`config.mk`:
```
export PLATFORM = ihp-sg13g2
export DESIGN_NAME = seq_symbol_tx
export DESIGN_NICKNAME = d
export VERILOG_FILES = /design/src/rtl/seq_symbol_tx.sv
export SDC_FILE = /design/constraint.sdc
export NUM_CORES = 1
export LEC_CHECK = 0
export ABC_AREA = 1
export BUFFER_PORTS_ARGS = -buffer_cell sg13g2_buf_4
export CAP_MARGIN = 5
export CORE_MARGIN = 24
export CORE_UTILIZATION = 40
export DETAILED_ROUTE_END_ITERATION = 10
export SLEW_MARGIN = 20
export SYNTH_ARGS = -nofsm -noshare
export SYNTH_HDL_FRONTEND = slang
export SYNTH_SLANG_ARGS = --single-unit
```
`constraint.sdc`:
```
create_clock -name clk -period 1.08 [get_ports clk]
set_clock_uncertainty 0.2 [all_clocks]
set_input_delay 0.324 -clock clk [delete_from_list [all_inputs] [get_ports clk]]
set_output_delay 0.324 -clock clk [all_outputs]
set_load 0.005 [all_outputs]
```
`src/rtl/seq_symbol_tx.sv`:
```
// Symbol-stream transmitter producing 01,10,11 frames separated by GAP idle 00
// symbols, with busy/done handshakes and a completed-frame counter.
module seq_symbol_tx #(
  parameter int CNT_W = 4,
  parameter int GAP   = 1
) (
  input  logic             clk,
  input  logic             reset_n,
  input  logic             start,
  input  logic [CNT_W-1:0] frames,
  input  logic             abort,
  output logic [1:0]       num,
  output logic             num_valid,
  output logic             busy,
  output logic             done,
  output logic [CNT_W-1:0] frames_sent
);

  typedef enum logic [2:0] {
    ST_IDLE = 3'd0,
    ST_S01  = 3'd1,
    ST_S10  = 3'd2,
    ST_S11  = 3'd3,
    ST_GAP  = 3'd4
  } state_t;

  localparam logic [1:0]       GAP_LOAD = 2'(GAP);
  localparam logic [CNT_W-1:0] CNT_ZERO = {CNT_W{1'b0}};
  localparam logic [CNT_W-1:0] CNT_ONE  = CNT_W'(1);

  state_t           state_r;
  logic [CNT_W-1:0] remaining_r;
  logic [1:0]       gap_cnt_r;

  // Frame sequencer; every output is assigned from the next-state decision so it is registered.
  always_ff @(posedge clk or negedge reset_n) begin
    if (!reset_n) begin
      state_r     <= ST_IDLE;
      remaining_r <= CNT_ZERO;
      gap_cnt_r   <= 2'd0;
      num         <= 2'b00;
      num_valid   <= 1'b0;
      busy        <= 1'b0;
      done        <= 1'b0;
      frames_sent <= CNT_ZERO;
    end else begin
      done <= 1'b0;
      if (abort && (state_r != ST_IDLE)) begin
        // Cancel keeps frames_sent so software can see how far the transfer got.
        state_r     <= ST_IDLE;
        remaining_r <= CNT_ZERO;
        gap_cnt_r   <= 2'd0;
        num         <= 2'b00;
        num_valid   <= 1'b0;
        busy        <= 1'b0;
      end else begin
        case (state_r)
          ST_IDLE: begin
            if (start) begin
              frames_sent <= CNT_ZERO;
              if (frames != CNT_ZERO) begin
                state_r     <= ST_S01;
                remaining_r <= frames;
                num         <= 2'b01;
                num_valid   <= 1'b1;
                busy        <= 1'b1;
              end else begin
                done <= 1'b1;
              end
            end
          end
          ST_S01: begin
            state_r <= ST_S10;
            num     <= 2'b10;
          end
          ST_S10: begin
            state_r <= ST_S11;
            num     <= 2'b11;
          end
          ST_S11: begin
            frames_sent <= frames_sent + CNT_ONE;
            remaining_r <= remaining_r - CNT_ONE;
            if (remaining_r == CNT_ONE) begin
              state_r   <= ST_IDLE;
              num       <= 2'b00;
              num_valid <= 1'b0;
              busy      <= 1'b0;
              done      <= 1'b1;
            end else if (GAP_LOAD != 2'd0) begin
              state_r   <= ST_GAP;
              gap_cnt_r <= GAP_LOAD;
              num       <= 2'b00;
            end else begin
              state_r <= ST_S01;
              num     <= 2'b01;
            end
          end
          ST_GAP: begin
            if (gap_cnt_r <= 2'd1) begin
              state_r   <= ST_S01;
              gap_cnt_r <= 2'd0;
              num       <= 2'b01;
            end else begin
              gap_cnt_r <= gap_cnt_r - 2'd1;
            end
          end
          default: begin
            state_r     <= ST_IDLE;
            remaining_r <= CNT_ZERO;
            gap_cnt_r   <= 2'd0;
            num         <= 2'b00;
            num_valid   <= 1'b0;
            busy        <= 1'b0;
          end
        endcase
      end
    end
  end

endmodule

```
After elaboration in Yosys (flattened, before gate mapping)
Index checks and enable logic that the tools add are counted.

cells by class
  $add $sub $neg = 3
  multipliers = 0
  divide/modulo/power cells = 0
  magnitude comparators = 1
  eq/ne operators = 13
  shifts and indexed selects = 0
  multiplexer cells = 31
  bitwise logic cells = 1
  reduce and logical (&&, ||, !) cells = 12

operators with widths
  operator             count
  $mux 4               4
  $mux 3               5
  $ne 3x3->1 const B   5
  $pmux 3 s5           1
  $mux 2               7
  $pmux 4 s3           1
  $reduce_and 3->1     3
  $mux 1               8
  $pmux 2 s4           1
  $pmux 4 s2           1
  $eq 3x2->1 const B   2
  $pmux 2 s3           1
  $reduce_or 3->1      2
  $add 4x1->4 const B  1
  $eq 4x1->1 const B   1
  $ne 2x1->1 const B   2
  $reduce_and 4->1     1
  $reduce_bool 4->1    1
  $sub 4x1->4 const B  1
  $eq 3x1->1 const B   1
  $eq 3x3->1 const B   1
  $logic_not 3->1      1
  $pmux 1 s3           1
  $reduce_bool 3->1    1
  8 further kinds      8

storage, ports and cells
  flip-flop bits (word level) = 17
  latch bits = 0
  memory bits (writable) = 0
  bits in read-only memories = 0
  bits of input ports = 8
  output and inout port bits = 9
  logic and storage cells = 68
  memories kept = 0

Depth between registers and ports, before layout
Gate-level depths: netlist (run 1).

  depth after elaboration = 5
  gate-level depth with buffers = 8
  depth with buffers taken out = 8

Worst setup path after synthesis (run 1)
OpenSTA, ideal clock, no wires.

  path kind = input to register
  from = in abort
  to = reg remaining_r[2]
  setup time = 117 ps
  arrival = 774 ps
  data required time = 763 ps
  path slack = -11 ps
  cell stages on the path = 8
  buffers on the path = 0
  cell sequence = inv_1 > nand2_1 > nor2_1 > a21oi_1 > nand2_2 > inv_2 > nand2_1 > nand2_1

on the way
  word-level cells in the longest chain between the ends = 3
  elaborated cells between the ends (all ways) = 6
  classes of those cells = 3 x eq/ne; 1 x mux; 2 x reduce/logical

ends and longest elaborated chain
  item                                                       line  source
  from (decl)                                                11    input logic abort,
  $logic_and 1x1->1 *                                        48    if (abort && (state_r != ST_IDLE)) begin
  $ne 3x3->1 (no source line) or $ne 2x1->1 (tied branches)  -
  $reduce_and 3->1 (no source line)                          -
  to (signal assigned)                                       63    remaining_r <= frames;
  to (signal assigned)                                       82    remaining_r <= remaining_r - CNT_ONE;
  to (decl)                                                  32    logic [CNT_W-1:0] remaining_r;

Every way passes the cells marked *; elsewhere a longest branch is shown, timed or not.
A chain may end at the register's enable or synchronous reset.

Worst setup path after layout (run 1)
  from = reg state_r[1]
  to = reg remaining_r[2]

on the way
  word-level cells in the longest chain between the ends = 4
  elaborated cells between the ends (all ways) = 14
  classes of those cells = 7 x eq/ne; 2 x mux; 5 x reduce/logical

ends and longest elaborated chain
  item                                                                   line  source
  from (decl)                                                            31    state_t state_r;
  from (signal assigned)                                                 38    state_r <= ST_IDLE;
  from (signal assigned)                                                 50    state_r <= ST_IDLE;
  from (signal assigned)                                                 62    state_r <= ST_S01;
  $eq 3x3->1, or another cell as far along                               57    case (state_r)
  $reduce_or 3->1 (no source line) or $logic_and 1x1->1 (tied branches)  -
  $pmux 4 s3, or another cell as far along                               57
  $mux 4 or $reduce_and 3->1 (tied branches)                             -

Several ways; a longest one is shown, not always the timed one.

==> impl_metrics.env, run 1 <==
export IMPL_status="finished, violations left"
export IMPL_violations="setup timing"
export IMPL_fin_ws_ps=-37.7
export IMPL_ctsHoldBuffers=0
export IMPL_finalMaxSlewViolations=0
export IMPL_gp_congestion=0.495
export IMPL_overflow=0
export IMPL_p_per_area_nw_per_um2=1050
export IMPL_synth_seq_cells=15
export IMPL_cts_tree="done"
export IMPL_min_from="frames_sent[2]"
export IMPL_yosys_area_top_type="dfrbpq_1"
export IMPL_rsz0062_at_grt="true"
export IMPL_numPortBuffers=16
export IMPL_cp_start_kind="register"
export IMPL_grtUsageTotal=0.0369
export IMPL_reg2reg_from="state_r[1]"
export IMPL_required_ps=940
export IMPL_ys_top_cells_by_area="dfrbpq_1 47%, nand2_1 15%, nor2_1 5.6%"
export IMPL_cp_arrival_ps=980
export IMPL_drc=0
export IMPL_max_freq_ghz=0.895
export IMPL_antenna_cells=0
export IMPL_initial_utilization=0.441
export IMPL_leakage_nw=95.9
export IMPL_synth_top_flop_cell="dfrbpq_1"
export IMPL_numCtsBuffers=5
export IMPL_final_nets=181
export IMPL_antenna_found_initial=0
export IMPL_drv_fanout=0
export IMPL_cts_clk_slew_worst_paths_ps=50
export IMPL_die_w_um=110
export IMPL_cts_max_level=2
export IMPL_die_y_um=110
export IMPL_syn_area_um2=1550
export IMPL_root_buffer="buf_2"
export IMPL_yosysUniqueCellTypes=17
export IMPL_synthesis_nets=123
export IMPL_hold_class="reg2reg"
export IMPL_area_growth_pct=41.6
export IMPL_cp_slowest_cell="dfrbpq_2"
export IMPL_finalCriticalPeriod_ps=1120
export IMPL_antenna_left=0
export IMPL_finalNonFillerCells=172
export IMPL_hold_violations=0
export IMPL_fin_crit_sh=1.03
export IMPL_netlist_top_cells_count="32 x nand2_1, 15 x dfrbpq_1, 12 x inv_1, 12 x nor2_1, 9 x nand3_1"
export IMPL_r2r_setup_slack_ps=-40
export IMPL_num_tap_cells=0
export IMPL_path_max_fanout=7
export IMPL_fin_setup_tns_ps=-163
export IMPL_synth_top_area_frac=0.475
export IMPL_via_count=881
export IMPL_io_pins=17
export IMPL_synth_seq_area_share=0.475
export IMPL_crit_path_start="state_r[1]"
export IMPL_dp_cells=151
export IMPL_synthCells=115
export IMPL_utilization=0.624
export IMPL_cts_num_sinks=15
export IMPL_avgRoutedWirePerCell_um=18.1
export IMPL_synth_most_common_cell="nand2_1"
export IMPL_rows=15
export IMPL_critPathTopFamily="simple AND/OR/NAND/NOR gates"
export IMPL_dieArea_um2=12100
export IMPL_worstSetupPathType="reg2reg"
export IMPL_grt_max_degree=9
export IMPL_grt_pass1_vias=901
export IMPL_insertion_delay_ps=180
export IMPL_finalSetupViolCount=9
export IMPL_critPathMaxStageDelay_ps=210
export IMPL_hpwlAfterDp_um=2350
export IMPL_cp_end_kind="register"
export IMPL_syn_area_per_cell_um2=13.5
export IMPL_worst_path_buf_inv=2
export IMPL_cts_path_max_buffers=2
export IMPL_crit_path_cell_trace="nor2_2, inv_2, nor2_2, nand2_2, nand2_2, inv_2, nand2_1, nand2_1"
export IMPL_yosysWarnings=1
export IMPL_drive_gt1_frac=0.314
export IMPL_worst_pin_slew_ps=157
export IMPL_wirelength_um=3120
export IMPL_ir_worst_vdd_v=0.00569
export IMPL_drv_cap=0
export IMPL_drt_initial_drc_count=62
export IMPL_total_power_w=0.00230
export IMPL_relSlewSlack=0.937
export IMPL_coreArea_um2=3510
export IMPL_grt_pass1_wl_um=4970
export IMPL_firstDrtPassIters=4
export IMPL_vias_per_cell=5.12
stage by stage:
stage | hold WS [ps] | worst slack, ps | area (um^2)
after floorplan | 79.4 | -10.9 | 1550
after global placement | 95.9 | -150 | 1960
after detailed placement | 96.5 | -193 | 1960
after CTS | 116 | -17.3 | 2100
after global routing | 123 | -102 | 2190
final | 107 | -37.7 | 2190
worst paths after layout:
path	to	cells after the start
max	remaining_r[2]	8
min	frames_sent[2]	2
max reg2reg	remaining_r[2]	8
min reg2reg	frames_sent[2]	2
max in group asynchronous	frames_sent[2]	2
min in group asynchronous	remaining_r[3]	1
logic make-up (layout without fill, tap and decap cells):
| family | count (synthesis) | in the layout | synth area share |
|---|---|---|---|
| and+or+nand+nor | 63 | 63 | 0.331 |
| xor gates and xnor gates | 3 | 3 | 0.0281 |
| AOI/OAI and AO/OA | 16 | 16 | 0.0961 |
| DFF | 15 | 15 | 0.475 |
| buffers and inverters | 18 | 75 | 0.0703 |
placed cells by master (no fill, tap or decap), drive strengths merged:
cell type  count
buf           59
nand2         36
inv           16
dfrbpq        15
nor2          14
nand3          9
o21ai          7
a21oi          7
xnor2          3
nor3           2
a22oi          2
nand2b         1
nand4          1
cell type report:
class                   instances  area (um^2)
clock inverters                 1         5.44
clock buffers                   5         45.4
flip-flops and latches         15          748
inverters                      15         87.1
fillers                       190         1320
repair buffers                 54          557
multi-input cells              82          749
power breakdown:
| group | internal, W | switching [W] |
|---|---|---|
| registers | 0.00101 | 0.0000893 |
| clock network | 0.0000942 | 0.000126 |
| logic | 0.000496 | 0.000491 |
| total | 0.00160 | 0.000707 |
metal layers:
layer   vias up  global-route usage  routed length (um)
Metal3       12              0.0595                1340
Metal5        -                   0                   0
Metal4        0                   0                  50
Metal1      490                   -                   -
Metal2      379              0.0917                1730
worst reg2reg max path, stage delays in order (launching register included):
cell and delay, ps:
dfrbpq_2 210, nor2_2 90, inv_2 50, nor2_2 140, nand2_2 100, nand2_2 100
inv_2 40, nand2_1 40, nand2_1 40
timing repair:
action                                  in CTS  in global routing
gates cloned                                 0                  0
endpoints found under the setup margin      13                 16
gates resized for setup                     10                  9
pin swaps                                    4                 10
setup buffers                                7                  8
registers in the layout, indices dropped and copies added, names as in the netlist:
name	count
frames_sent	4
gap_cnt_r	2
busy	1
done	1
state_r	3
remaining_r	4
Note: power is estimated with default switching activity, not from simulation.
==> run 2, diff against run 1 <==
--- a/config.mk
+++ b/config.mk
@@ -11,6 +11,7 @@
 export CORE_MARGIN = 24
 export CORE_UTILIZATION = 40
 export DETAILED_ROUTE_END_ITERATION = 10
+export SKIP_LAST_GASP = 1
 export SLEW_MARGIN = 20
 export SYNTH_ARGS = -nofsm -noshare
 export SYNTH_HDL_FRONTEND = slang
==> impl_metrics.env, run 2 (synthesized netlist as in run 1, its figures left out) <==
export IMPL_status="finished, violations left"
export IMPL_violations="setup timing"
export IMPL_hold_class="reg2reg"
export IMPL_final_common_cell="buf_1"
export IMPL_min_path_cells=2
export IMPL_die_w_um=110
export IMPL_ir_worst_vdd_v=0.00569
export IMPL_fin_setup_tns_ps=-163
export IMPL_min_from="frames_sent[2]"
export IMPL_drt_initial_drc_count=62
export IMPL_most_common_layout_cells="32 x buf_1, 29 x nand2_1, 15 x buf_4"
export IMPL_finalCriticalPeriod_ps=1120
export IMPL_fin_ws_ps=-35.8
export IMPL_cp_start_kind="register"
export IMPL_max_freq_ghz=0.896
export IMPL_cts_max_level=2
export IMPL_grt_max_degree=9
export IMPL_cp_end_kind="register"
export IMPL_final_nets=181
export IMPL_cts_clk_slew_worst_paths_ps=50
export IMPL_power_internal_w=0.00160
export IMPL_overflow=0
export IMPL_antenna_cells=0
export IMPL_rsz0062_at_grt="true"
export IMPL_dp_worst_setup_slack_ps=-193
export IMPL_gp_congestion=0.495
export IMPL_cts_num_sinks=15
export IMPL_initial_utilization=0.441
export IMPL_reg2reg_from="state_r[1]"
export IMPL_worstSetupPathType="reg2reg"
export IMPL_fin_crit_sh=1.03
export IMPL_total_power_w=0.00230
export IMPL_wirelength_um=3120
export IMPL_vias_per_cell=5.14
export IMPL_num_tap_cells=0
export IMPL_numCtsBuffers=5
export IMPL_insertion_delay_ps=180
export IMPL_drive_gt1_frac=0.314
export IMPL_hpwlAfterDp_um=2350
export IMPL_path_max_fanout=7
export IMPL_seq_power_share=0.475
export IMPL_root_buffer="buf_2"
export IMPL_hold_violations=0
export IMPL_cts_path_max_buffers=2
export IMPL_cp_arrival_ps=980
export IMPL_finalMaxSlewViolations=0
export IMPL_die_y_um=110
export IMPL_grt_pass1_vias=901
export IMPL_grt_pass1_wl_um=4970
export IMPL_clkPwrFrac=0.096
export IMPL_p_sw_frac=0.307
export IMPL_relSlewSlack=0.939
export IMPL_p_per_area_nw_per_um2=1050
export IMPL_worst_pin_slew_ps=154
export IMPL_finalSetupViolCount=9
export IMPL_io_pins=17
export IMPL_coreArea_um2=3510
export IMPL_avgRoutedWirePerCell_um=18.2
export IMPL_numPortBuffers=16
export IMPL_antenna_found_initial=0
export IMPL_leakage_nw=95.9
export IMPL_reg_top3="frames_sent (4), remaining_r (4), state_r (3)"
export IMPL_grtUsageTotal=0.0369
export IMPL_ctsHoldBuffers=0
export IMPL_cts_tree="done"
export IMPL_drc=0
export IMPL_drv_fanout=0
export IMPL_r2r_cells=8
export IMPL_combPwrFrac=0.429
export IMPL_antenna_left=0
export IMPL_via_count=884
export IMPL_area_growth_pct=41.6
export IMPL_dieArea_um2=12100
export IMPL_p_switching_w=0.000706
export IMPL_firstDrtPassIters=4
export IMPL_required_ps=940
export IMPL_rows=15
export IMPL_crit_path_start="state_r[1]"
export IMPL_drv_cap=0
-- run 2: cell counts in the layout (fill, tap and decap cells not counted) --
Identical to the previous run, type by type.
-- run 2: path summary, 6_finish.rpt --
kind	end	slack (ps)
worst max-delay path	remaining_r[2]	-40
worst min register to register	frames_sent[2]	110
min in group asynchronous	remaining_r[3]	160
worst max register to register	remaining_r[2]	-40
max in group asynchronous	frames_sent[2]	400
worst min-delay path	frames_sent[2]	110
-- run 2: layer usage --
| metal | GRT usage | wire length (um) | vias up | share of wire |
|---|---|---|---|---|
| Metal1 | - | - | 490 | - |
| Metal2 | 0.0917 | 1730 | 382 | 0.55 |
| Metal3 | 0.0595 | 1350 | 12 | 0.43 |
| Metal4 | 0 | 50 | 0 | 0.016 |
| Metal5 | 0 | 0 | - | 0 |
-- run 2: power by group through the flow --
stage / Combinational, W / Sequential, W / Clock (W)
2_1_floorplan: 0.000432 / 0.00108 / 0
3_3_place_gp: 0.000784 / 0.00109 / 0
3_5_place_dp: 0.000801 / 0.00109 / 0
4_1_cts: 0.000891 / 0.00109 / 0.000230
5_1_grt: 0.00111 / 0.00111 / 0.000263
6_report: 0.000988 / 0.00109 / 0.000220
-- run 2: layout make-up --
class	count	area (um^2)
fill	190	1320
inverter	15	87.1
timing repair buffer	54	557
clock buffer	5	45.4
clock inverter	1	5.44
sequential	15	748
multi-input combinational	82	749
-- run 2: critical path: stages (launching register included) --
cell and delay [ps]:
dfrbpq_2 210, nor2_2 90, inv_2 50, nor2_2 140, nand2_2 100, nand2_2 100, inv_2 40, nand2_1 30
nand2_1 40
-- run 2: repair_timing --
item	in CTS	in global routing
setup buffers	7	8
gates resized for setup	9	10
endpoints found under the setup margin	13	16
pin swaps	4	11
-- run 2: metrics by stage --
| step | hold WS, ps | util | instance area, um^2 | std cells |
|---|---|---|---|---|
| 6_report | 107 | 0.624 | 2190 | 172 |
| 5_1_grt | 123 | 0.624 | 2190 | 172 |
| 4_1_cts | 116 | 0.596 | 2090 | 164 |
| 3_5_place_dp | 96.5 | 0.558 | 1960 | 151 |
| 3_3_place_gp | 95.9 | 0.558 | 1960 | 151 |
| 2_1_floorplan | 79.4 | - | 1550 | 115 |
